File: config.mk
export PLATFORM = ihp-sg13g2
export DESIGN_NAME = mac_accum_block
export DESIGN_NICKNAME = d
export VERILOG_FILES = /design/src/rtl/mac_accum_block.sv
export SDC_FILE = /design/constraint.sdc
export NUM_CORES = 1
export LEC_CHECK = 0
export ABC_AREA = 1
export BUFFER_PORTS_ARGS = -buffer_cell sg13g2_buf_2
export CAP_MARGIN = 10
export CELL_PAD_IN_SITES_DETAIL_PLACEMENT = 0
export CELL_PAD_IN_SITES_GLOBAL_PLACEMENT = 1
export CORE_ASPECT_RATIO = 0.75
export CORE_MARGIN = 20
export CORE_UTILIZATION = 44
export CTS_CLUSTER_DIAMETER = 120
export CTS_CLUSTER_SIZE = 4
export DETAILED_ROUTE_END_ITERATION = 6
export HOLD_SLACK_MARGIN = 0.1
export PLACE_DENSITY_LB_ADDON = 0.1
export SLEW_MARGIN = 10
export SYNTH_ARGS = -nofsm -noshare
export SYNTH_HDL_FRONTEND = slang
export SYNTH_SLANG_ARGS = --single-unit
File: constraint.sdc
create_clock -name clk -period 3.46 [get_ports clk]
set_input_delay 0.346 -clock clk [delete_from_list [all_inputs] [get_ports clk]]
set_output_delay 0.346 -clock clk [all_outputs]
set_load 0.05 [all_outputs]
File: src/rtl/mac_accum_block.sv
// Multiply-accumulate block: sums weight_n weight*activation products, adds a bias and rescales to the shared fixed-point format.
// Optional build macro MAC_ACCUM_SATURATE_EN clamps the result to the output range; otherwise the result wraps.
module mac_accum_block #(
   parameter int weight_n   = 5,
   parameter int data_width = 16,
   parameter int frac_bits  = 8
) (
   input  logic                         clk,
   input  logic                         rst_n,
   input  logic                         in_valid,
   output logic                         in_ready,
   input  logic signed [data_width-1:0] weight_in,
   input  logic signed [data_width-1:0] act_in,
   input  logic signed [data_width-1:0] bias_in,
   output logic signed [data_width-1:0] sum_out,
   output logic                         out_valid,
   output logic                         busy
);

   localparam int PROD_W = 2 * data_width;
   localparam int ACC_W  = 2 * data_width + $clog2(weight_n) + 1;
   localparam int SUM_W  = ACC_W + 1;
   localparam int CNT_W  = $clog2(weight_n + 1);
   localparam logic [CNT_W-1:0] LAST_CNT = CNT_W'(weight_n);

   typedef enum logic [1:0] {
      IDLE,
      ACCUM,
      FINISH
   } state_t;

   state_t                    state, state_next;
   logic signed [ACC_W-1:0]   acc, acc_next;
   logic        [CNT_W-1:0]   count, count_next, count_inc;
   logic signed [PROD_W-1:0]  product;
   logic signed [ACC_W-1:0]   prod_ext;
   logic signed [SUM_W-1:0]   bias_scaled, sum_full, r;
   logic        [data_width-1:0] result;

   assign product   = weight_in * act_in;
   assign prod_ext  = {{(ACC_W-PROD_W){product[PROD_W-1]}}, product};
   assign count_inc = count + CNT_W'(1);

   always_ff @(posedge clk or negedge rst_n) begin
      if (!rst_n) begin
         state <= IDLE;
         acc   <= '0;
         count <= '0;
      end else begin
         state <= state_next;
         acc   <= acc_next;
         count <= count_next;
      end
   end

   always_comb begin
      state_next = state;
      acc_next   = acc;
      count_next = count;
      in_ready   = 1'b1;
      busy       = 1'b1;
      case (state)
         IDLE: begin
            busy = 1'b0;
            if (in_valid) begin
               acc_next   = prod_ext;
               count_next = CNT_W'(1);
               state_next = (weight_n == 1) ? FINISH : ACCUM;
            end
         end
         ACCUM: begin
            if (in_valid) begin
               acc_next   = acc + prod_ext;
               count_next = count_inc;
               if (count_inc == LAST_CNT) begin
                  state_next = FINISH;
               end
            end
         end
         FINISH: begin
            in_ready   = 1'b0;
            state_next = IDLE;
         end
         default: begin
            state_next = IDLE;
         end
      endcase
   end

   // Bias is lifted into the product's fixed-point scale before the arithmetic rescale (floor rounding).
   assign bias_scaled = {{(SUM_W-data_width){bias_in[data_width-1]}}, bias_in} <<< frac_bits;
   assign sum_full    = {acc[ACC_W-1], acc} + bias_scaled;
   assign r           = sum_full >>> frac_bits;

`ifdef MAC_ACCUM_SATURATE_EN
   logic in_range;
   assign in_range = (&r[SUM_W-1:data_width-1]) | ~(|r[SUM_W-1:data_width-1]);
   assign result   = in_range ? r[data_width-1:0]
                   : (r[SUM_W-1] ? {1'b1, {(data_width-1){1'b0}}}
                                 : {1'b0, {(data_width-1){1'b1}}});
`else
   logic unused_r_hi;
   assign result      = r[data_width-1:0];
   assign unused_r_hi = ^r[SUM_W-1:data_width];
`endif

   always_ff @(posedge clk or negedge rst_n) begin
      if (!rst_n) begin
         sum_out   <= '0;
         out_valid <= 1'b0;
      end else begin
         out_valid <= (state == FINISH);
         if (state == FINISH) begin
            sum_out <= result;
         end
      end
   end

endmodule

==> results.md, run 1 <==
* Failing checks: negative setup slack
* Max transition margin at 0.885
* DRT iter0 DRCs at between 600 and 700
* Fin. max-slew vios at 0
* Arr. time, crit path at 4.02 ns
* Worst r2r dst: acc[16]
* Die W at 299 µm
* Layout area overhead at 34.1%
* Register bit total from synthesis at between 40 and 50
* Vias per inst at between 4 and 5
* Detailed Place HPWL at between 40 and 50 mm
* RSZ-0062 raised after global routing: yes
* Syn Area/Cell at 10.7 µm²
* Final hold vios at 0
* Synth Instances at slightly above 2000
* Worst Skew at between 0.001 and 0.0015 ns
* Initial cell density of the core at 0.454
* Layout fillers at roughly 3000
* Hold crit path type: flop to flop
* Detailed Routing Iterations Pass 1 at 5
* Die area at between 0.07 and 0.08 mm²
* Antenna-violating nets left at 0
* Row Count at 50
* Routed len/inst at ~17 µm
* Total negative slack at -3.20 ns
* Reg area at 0.00225 mm²
* DR DRC count at 0
* Vias in the first global route at between 10000 and 15000
* CP most frequent cell: nand2_2
* Clock sink total at 46
* Total CTS buffers at 9
* Setup violations, final at 8
* CTS tree: built
* First-pass GRT wire length at approximately 84 mm
* Vias at 14885
* Total global-route track usage at 0.0956
* Worst R2R Path Depth at 36
* Yosys cell types at 31
* Remaining global-route overflow at 0
* Share of layout cells above drive strength 1 at 0.118
* Final period util at 1.14
* H-tree Lvls at 3
* Sequential share of the synthesized area at 0.101
* CP endpoint: acc[16]
* Max-Cap Viols at 0
* Largest buffer count on any clock path at 2
* Antenna Cells at 0
* Slowest cell on crit path: xnor2_1
* Antenna violations before repair at 0
* Largest net degree at the start of global routing at 9
* Boundary pin count at 70
* Pins over their fanout limit at 0
* RR Startpoint: acc[0]
* CP startpoint: act_in[2]
* Net Count, Synth at 2120
* Syn Std Cell Area at 0.0222 mm²
* PortBufs at a little under 70
* Root buffer cell: buf_8
* Multi-input logic area at between 0.015 and 0.02 mm²
* Crit path kind: primary input to flop
* Worst-skew pair later-pin latency at between 0.2 and 0.25 ns
* Clock-pin slew on the worst setup and hold paths at ~0.03 ns
* R2R Setup Slk at approximately 0.59 ns
* Synth warnings at 1
* Hold WS at 0.295 ns
* Crit path largest cell delay at ~0.21 ns
* Routability Congestion at roughly 0.46
* FMAX at 254 MHz
* Nets@finish at slightly above 3000
* Slack of the critical path at -0.470 ns
* Worst-Margin Slew at just under 0.3 ns
* Setup crit start kind: primary input
* Crit path max fanout at 5
* CP Data Required Time at 3.55 ns
* Min Clock Period, post-route at a little under 4 ns
* Critical Path End Type: flop
* Die Ht at roughly 230 µm
* Final wirelength at a little over 50 mm
* Status: finished with violations
* Core area at 0.0490 mm²
* Tapcell count at 0
-- synth_stat cells --
master | instances | area share
inv_4 | 2 | 0.00098
or2_1 | 5 | 0.0020
xnor2_1 | 264 | 0.17
buf_16 | 10 | 0.020
o21ai_1 | 84 | 0.034
nor2b_1 | 55 | 0.022
buf_2 | 15 | 0.0061
buf_8 | 19 | 0.020
nor2_2 | 7 | 0.0034
a21oi_2 | 5 | 0.0033
a221oi_1 | 1 | 0.00065
a22oi_1 | 14 | 0.0068
a21o_1 | 33 | 0.019
nand2b_2 | 3 | 0.0020
buf_1 | 28 | 0.0091
inv_2 | 9 | 0.0029
dfrbpq_1 | 46 | 0.10
nand2_1 | 378 | 0.12
inv_1 | 224 | 0.055
nor3_1 | 12 | 0.0049
nand2b_1 | 61 | 0.025
xor2_1 | 173 | 0.11
nand4_1 | 2 | 0.00098
a21oi_1 | 171 | 0.070
nor2_1 | 191 | 0.062
nand3_1 | 96 | 0.039
nand3b_1 | 6 | 0.0034
nand2_2 | 91 | 0.045
nor2b_2 | 5 | 0.0029
buf_4 | 16 | 0.010
and2_1 | 43 | 0.018
-- cells by family (layout without fill, tap and decap cells) --
logic type,Yosys count,in the layout,share of synthesized area
AOI/OAI and AO/OA,308,308,0.134
xor gates and xnor gates,437,437,0.286
DFF,46,46,0.101
and+or+nand+nor,955,955,0.354
buffers and inverters,323,1267,0.125
-- worst min path at each step --
stage / startpoint / end / depth (start not counted)
3_3_place_gp: count[2] / count[2] / 2
6_report: count[2] / count[2] / 2
3_5_place_dp: count[2] / count[2] / 2
2_1_floorplan: count[2] / count[2] / 2
4_1_cts: count[2] / count[2] / 2
5_1_grt: count[2] / count[2] / 2
-- sequential cells by signal, summed over array words and instances (netlist names) --
register and cells:
state 2, out_valid 1, count 3, sum_out 16
acc 24
-- metal layers --
| layer | GRT usage | wire (µm) | vias up |
|---|---|---|---|
| Metal5 | 0 | 0 | - |
| Metal3 | 0.141 | 19900 | 312 |
| Metal1 | - | - | 8309 |
| Metal4 | 0.00234 | 1570 | 0 |
| Metal2 | 0.251 | 29800 | 6264 |
-- worst max-delay path, delay by kind of cell --
family	cells	cell delay, ns
AND/OR/NAND/NOR	27	2.07
buffers and inverters	13	0.91
XOR/XNOR	3	0.44
AO/OA/AOI/OAI	3	0.25
-- timing repair --
action	in CTS	in global routing
pin swaps	121	127
hold buffers	0	0
endpoints found under the setup margin	7	11
gates resized for setup	85	65
setup buffers	114	47
-- stage by stage --
step | cells | util | area [µm²] | worst slack [ns]
after global routing | 3013 | 0.608 | 29800 | -0.834
after detailed placement | 2844 | 0.559 | 27400 | -0.707
after floorplan | 2069 | - | 22200 | -0.182
after CTS | 2969 | 0.595 | 29100 | -0.332
after global placement | 2844 | 0.559 | 27400 | -0.577
final | 3013 | 0.608 | 29800 | -0.470
-- area by class of cell --
type / instances / share of cell area
clock buffers: 9 / 0.0130
repair buffers: 1021 / 0.278
inverters: 235 / 0.0442
flip-flops and latches: 46 / 0.0756
multi-input cells: 1700 / 0.588
clock inverters: 2 / 0.000365
-- cell usage in the layout, fill, tap and decap left out --
| cell type | count |
|---|---|
| a21o_1 | 33 |
| a21oi_1 | 155 |
| a21oi_2 | 21 |
| a221oi_1 | 1 |
| a22oi_1 | 14 |
| and2_1 | 43 |
| buf_1 | 890 |
| buf_16 | 16 |
| buf_2 | 95 |
| buf_4 | 5 |
| buf_8 | 24 |
| dfrbpq_1 | 46 |
| inv_1 | 220 |
| inv_2 | 15 |
| inv_4 | 2 |
| nand2_1 | 331 |
| nand2_2 | 138 |
| nand2b_1 | 61 |
| nand2b_2 | 3 |
| nand3_1 | 96 |
| nand3b_1 | 6 |
| nand4_1 | 2 |
| nor2_1 | 176 |
| nor2_2 | 22 |
| nor2b_1 | 46 |
| nor2b_2 | 14 |
| nor3_1 | 11 |
| nor3_2 | 1 |
| o21ai_1 | 84 |
| or2_1 | 5 |
| xnor2_1 | 264 |
| xor2_1 | 173 |
Power of run 1 is not shown: default switching activity piles up to over one toggle a cycle in this logic, so the estimate is an artifact.
==> inputs of run 2 (changes only) <==
--- a/config.mk
+++ b/config.mk
@@ -10,7 +10,7 @@
 export CAP_MARGIN = 10
 export CELL_PAD_IN_SITES_DETAIL_PLACEMENT = 0
 export CELL_PAD_IN_SITES_GLOBAL_PLACEMENT = 1
-export CORE_ASPECT_RATIO = 0.75
+export CORE_ASPECT_RATIO = 1.25
 export CORE_MARGIN = 20
 export CORE_UTILIZATION = 44
 export CTS_CLUSTER_DIAMETER = 120
@@ -22,3 +22,4 @@
 export SYNTH_ARGS = -nofsm -noshare
 export SYNTH_HDL_FRONTEND = slang
 export SYNTH_SLANG_ARGS = --single-unit
+export TNS_END_PERCENT = 10
==> run 2 against run 1 <==
Net effect: the flow still finishes with violations (negative setup slack); final area shrank 2.8%; wire length decreased by 2.1%; sequential cell count is the same; largest cell class unchanged; clock skew rose by 0.0029 ns; cell count down 2.5%; core utilization fell by 2.1 points; register-to-register slack got worse by 0.10 ns.
==> results.md, run 2 (synthesis gave the netlist of run 1 again) <==
* Status: finished with violations
* Failing checks: negative setup slack
* CP most frequent cell: nand2_2
* Total CTS buffers at 9 (unchanged)
* Most flops, register: acc
* DR DRC count at 0 (unchanged)
* Min Clock Period, post-route at 4.06 ns (+0.134 ns)
* R2R Setup Slk at 0.49 ns (-0.10 ns)
* Row Count at 65 (+30%)
* Layout fillers at 3114 (+5.2%)
* Setup crit start kind: primary input
* Root buffer cell: buf_8
* Clock-pin slew on the worst setup and hold paths at 0.03 ns (about the same)
* Setup violations, final at 10 (+2)
* Critical Path End Type: flop
* First-pass GRT wire length at 81.6 mm (-3.0%)
* Remaining global-route overflow at 0 (unchanged)
* Max-Cap Viols at 0 (unchanged)
* Worst-skew pair later-pin latency at 0.18 ns (-0.03 ns)
* CP Data Required Time at 3.51 ns (-0.04 ns)
* DRT iter0 DRCs at 644 (+0.94%)
* Total global-route track usage at 0.0936 (-0.00205)
* Worst-Margin Slew at 0.300 ns (+0.0121 ns)
* Crit path largest cell delay at 0.16 ns (-0.05 ns)
* Die W at 241 µm (-20%)
* Die area at 0.0702 mm² (-0.11%)
* Post-route insts no fill at 2939 (-2.5%)
* Slack of the critical path at -0.604 ns (-0.134 ns)
* Crit path max fanout at 7 (+2)
* Initial cell density of the core at 0.451 (-0.00284)
* Final period util at 1.17 (+0.0388)
* Largest net degree at the start of global routing at 9 (unchanged)
* Detailed Routing Iterations Pass 1 at 4 (-1)
* Antenna violations before repair at 0 (unchanged)
* Core area at 0.0493 mm² (+0.63%)
* Final wirelength at 50.2 mm (-2.1%)
* Routed len/inst at 17.1 µm (+0.41%)
* Largest registers: acc (24), sum_out (16), count (3)
* Detailed Place HPWL at 42.8 mm (+0.70%)
* Share of layout cells above drive strength 1 at 0.114 (-0.00451)
* Max transition margin at 0.880 (-0.00481)
* Largest register FFs at 24 (unchanged)
* Most common cell after layout, fill and taps aside: buf_1
* RSZ-0062 raised after global routing: yes
* CTS Hold Bufs at 0 (unchanged)
* Largest buffer count on any clock path at 2 (unchanged)
* Boundary pin count at 70 (unchanged)
* Nets@finish at 2990 (-2.4%)
* H-tree Lvls at 3 (unchanged)
* Hold WS at 0.296 ns (+0.000682 ns)
* Crit path kind: primary input to flop
* CTS tree: built
* Antenna-violating nets left at 0 (unchanged)
* FMAX at 246 MHz (-3.3%)
* Reg area at 0.00225 mm² (unchanged)
* Tapcell count at 0 (unchanged)
* Vias in the first global route at 13824 (-4.7%)
* Routability Congestion at 0.493 (+6.6%)
* Clock sink total at 46 (unchanged)
* PortBufs at 69 (unchanged)
* Vias at 14550 (-2.3%)
* Die Ht at 291 µm (+24%)
* Arr. time, crit path at 4.12 ns (+0.10 ns)
* Final hold vios at 0 (unchanged)
* Hold crit path type: flop to flop
* Inst Count DP at 2790 (-1.9%)
* Pins over their fanout limit at 0 (unchanged)
* Most frequent cells in the layout: 805 x buf_1, 343 x nand2_1, 264 x xnor2_1, 225 x inv_1, 183 x nor2_1
* Vias per inst at 4.95 (+0.21%)
* Slowest cell on crit path: xnor2_1
* Layout area overhead at 30.4%
* DP Worst Slack at -0.780 ns (-0.0728 ns)
* Worst Skew at 0.00429 ns (+0.00286 ns)
* Antenna Cells at 0 (unchanged)
* Multi-input logic area at 0.0174 mm² (-0.65%)
* Fin. max-slew vios at 0 (unchanged)
run 2: cell types whose count changed in the layout (fill, tap and decap cells not counted), moves of 5 or more:
cell     change
buf_2        +5
nor2_2       -7
buf_16      -12
a21oi_2      -5
buf_8       +16
inv_1        +5
a21oi_1      +5
nand2_2     -12
nand2_1     +12
buf_1       -85
inv_2        -6
nor2_1       +7
run 2: layout make-up:
type                            instances  area share
Clock inverter                          2    0.000376
Clock buffer                            9     0.00733
Inverter                              235      0.0453
Timing Repair Buffer                  947       0.268
Sequential cell                        46      0.0778
Multi-Input combinational cell       1700       0.601
run 2: through the flow:
stage	cell area [µm²]	TNS (ns)	utilization
after floorplan	22200	-0.448	-
after global placement	26900	-4.01	0.547
after detailed placement	26900	-4.86	0.547
after CTS	28400	-3.25	0.577
after global routing	29000	-8.03	0.588
final	29000	-4.24	0.588
run 2: what timing repair did:
action / in CTS / in global routing
pin swaps: 91 / 120
setup endpoints to repair: 9 / 13
resized for setup: 68 / 67
setup buffers: 111 / 40
run 2: worst max-delay path: cells and delay by family:
kind / cells / cell delay, ns
XOR/XNOR: 8 / 1.08
buffers and inverters: 13 / 1.04
AO/OA/AOI/OAI: 4 / 0.32
AND/OR/NAND/NOR: 19 / 1.35
run 2: final timing paths:
path / cells past startpoint / end / startpoint
setup / recovery: 44 / acc[20] / weight_in[8]
min in group asynchronous: 1 / out_valid / rst_n
hold reg to reg: 2 / count[2] / count[2]
max in group asynchronous: 4 / acc[5] / rst_n
hold / removal: 2 / count[2] / count[2]
setup reg to reg: 34 / acc[20] / acc[0]
run 2: metal layers:
| layer | track usage | vias to the layer above | wire, µm |
|---|---|---|---|
| Metal4 | 0.00278 | 2 | 2140 |
| Metal1 | - | 8166 | - |
| Metal2 | 0.264 | 6058 | 30200 |
| Metal3 | 0.123 | 324 | 17900 |
| Metal5 | 0 | - | 1 |
Power of run 2 is left out for the same reason.
==> inputs of run 3 (changes only) <==
--- a/config.mk
+++ b/config.mk
@@ -18,6 +18,7 @@
 export DETAILED_ROUTE_END_ITERATION = 6
 export HOLD_SLACK_MARGIN = 0.1
 export PLACE_DENSITY_LB_ADDON = 0.1
+export REMOVE_ABC_BUFFERS = 1
 export SLEW_MARGIN = 10
 export SYNTH_ARGS = -nofsm -noshare
 export SYNTH_HDL_FRONTEND = slang
==> run 3 against run 2 <==
Net effect: register-to-register slack gained 0.09 ns; sequential cell count is the same; worst setup slack gained 0.17 ns; highest routed layer is now Metal4; cell count shrank 0.44%; the run still ends with negative setup slack unresolved; global-route usage shrank 0.68 points; sequential share of layout area is essentially flat; die area is the same; critical endpoint is now acc[15]; count of clock-buffer cells in the layout is the same; wire length shrank 7.5%; core utilization is essentially flat.
==> results.md, run 3 (synthesis gave the netlist of run 1 again) <==
* Status: finished with violations
* Failing checks: negative setup slack
* Largest net degree at the start of global routing at 9 (unchanged)
* Final period util at 1.12 (-0.0505)
* Detailed Place HPWL at 40.1 mm (-6.4%)
* Antenna Cells at 0 (unchanged)
* Layout area overhead at 30.4% (about the same)
* Total global-route track usage at 0.0868 (-0.00676)
* Most frequent cells in the layout: 804 x buf_1, 341 x nand2_1, 264 x xnor2_1, 224 x inv_1, 181 x nor2_1
* Hold path cells at 2 (unchanged)
* Clock sink total at 46 (unchanged)
* Die W at 241 µm (unchanged)
* Die area at 0.0702 mm² (unchanged)
* Die Ht at 291 µm (unchanged)
* DR DRC count at 0 (unchanged)
* Final hold vios at 0 (unchanged)
* Antenna-violating nets left at 0 (unchanged)
* Nets@finish at 2977 (-0.43%)
* Metal4 routed WL at 989 µm (-54%)
* Worst Skew at 0.00260 ns (-0.00170 ns)
* Worst r2r dst: acc[23]
* Most common cell after layout, fill and taps aside: buf_1
* CP most frequent cell: buf_1
* FMAX at 257 MHz (+4.5%)
* Largest buffer count on any clock path at 2 (unchanged)
* Detailed Routing Iterations Pass 1 at 4 (unchanged)
* Root buffer cell: buf_8
* Hold EP: sum_out[3]
* Min Clock Period, post-route at 3.89 ns (-0.175 ns)
* Initial cell density of the core at 0.451 (unchanged)
* Setup crit start kind: primary input
* Routed len/inst at 15.9 µm (-7.1%)
* Metal3 routed wirelength at 19.6 mm (+9.5%)
* Vias per inst at 4.78 (-3.5%)
* Vias at 13976 (-3.9%)
* Final wirelength at 46.4 mm (-7.5%)
* Critical Path End Type: flop
* CTS tree: built
* Worst-Margin Slew at 0.374 ns (+0.0732 ns)
* Crit path max fanout at 4 (-3)
* Hold_sp: sum_out[3]
* PortBufs at 69 (unchanged)
* Antenna violations before repair at 0 (unchanged)
* Crit path kind: primary input to flop
* DRT iter0 DRCs at 430 (-33%)
* H-tree Lvls at 3 (unchanged)
* Slack of the critical path at -0.430 ns (+0.175 ns)
* Row Count at 65 (unchanged)
* Slowest cell on crit path: nand3_1
* Clock-pin slew on the worst setup and hold paths at 0.02 ns (about the same)
* Max transition margin at 0.851 (-0.0292)
* Routability Congestion at 0.503 (+2.0%)
* Pins over their fanout limit at 0 (unchanged)
* Worst-skew pair later-pin latency at 0.21 ns (+0.03 ns)
* Arr. time, crit path at 3.97 ns (-0.15 ns)
* R2R Setup Slk at 0.58 ns (+0.09 ns)
* CP startpoint: weight_in[3]
* Layout fillers at 3108 (-0.19%)
* RSZ-0062 raised after global routing: yes
* Max-Cap Viols at 0 (unchanged)
* Tapcell count at 0 (unchanged)
* Remaining global-route overflow at 0 (unchanged)
* CP Data Required Time at 3.54 ns (+0.03 ns)
* First-pass GRT wire length at 76.6 mm (-6.1%)
* Share of layout cells above drive strength 1 at 0.112 (-0.00155)
* Largest register FFs at 24 (unchanged)
* Worst R2R Path Depth at 37 (+8.8%)
* Crit path largest cell delay at 0.16 ns (about the same)
* Largest registers: acc (24), sum_out (16), count (3)
* Most flops, register: acc
* Hold crit path type: flop to flop
* RR Startpoint: acc[0]
* Setup violations, final at 7 (-3)
* Total CTS buffers at 9 (unchanged)
* Boundary pin count at 70 (unchanged)
* Core area at 0.0493 mm² (unchanged)
* Metal2 WL at 25.8 mm (-14%)
* Fin. max-slew vios at 0 (unchanged)
* Vias in the first global route at 13774 (-0.36%)
* DP Worst Slack at -0.715 ns (+0.0649 ns)
==> run 3: changes by cell type in the layout (fill, tap and decap cells not counted), moves of 2 or more <==
| cell | previous run | this run |
|---|---|---|
| buf_2 | 100 | 91 |
| nor2_2 | 15 | 17 |
| inv_2 | 9 | 11 |
| nand2_2 | 126 | 128 |
| nor2_1 | 183 | 181 |
| buf_8 | 40 | 29 |
| nand2_1 | 343 | 341 |
| buf_16 | 4 | 11 |
==> run 3: metal layers <==
layer | track usage | share of wire | up-vias
Metal5 | 0 | 0 | -
Metal3 | 0.139 | 0.42 | 159
Metal4 | 0 | 0.021 | 0
Metal1 | - | - | 8135
Metal2 | 0.217 | 0.56 | 5682
==> run 3: worst max path at each step <==
stage               endpoint  slack [ns]  depth (start not counted)
floorplan            acc[23]       -0.15                         32
global placement     acc[23]       -0.59                         38
detailed placement   acc[23]       -0.72                         43
CTS                  acc[23]       -0.33                         38
global route         acc[15]       -0.82                         48
finish               acc[15]       -0.43                         47
==> run 3: repair_timing <==
item                                    in CTS  in global routing
endpoints found under the setup margin       7                 11
setup buffers                               54                 51
endpoints found under the hold margin        0                  0
resized for setup                           60                 60
pin swaps                                  102                130
hold buffers                                 0                  0
==> run 3: layout make-up <==
type	instances	area, µm²	share of cell area
multi-input cells	1700	17400	0.602
clock inverters	2	10.9	0.000376
flip-flops and latches	46	2250	0.0778
clock buffers	9	386	0.0133
inverters	235	1310	0.0452
repair buffers	934	7570	0.261
==> run 3: through the flow <==
stage	cells	TNS (ns)	hold slack [ns]	utilization	area, µm²
global route	2926	-5.58	0.315	0.588	29000
global placement	2810	-3.15	0.281	0.550	27100
detailed placement	2810	-4.24	0.293	0.550	27100
CTS	2875	-1.27	0.303	0.574	28300
finish	2926	-2.21	0.301	0.588	29000
floorplan	1981	-0.291	0.270	-	20700
==> run 3: worst max-delay path: cells and delay by family <==
family                 cells  cell delay (ns)
AO/OA/AOI/OAI              3             0.19
buffers and inverters     19             1.31
AND/OR/NAND/NOR           24             2.00
XOR/XNOR                   1             0.12
Power of run 3 is left out for the same reason.
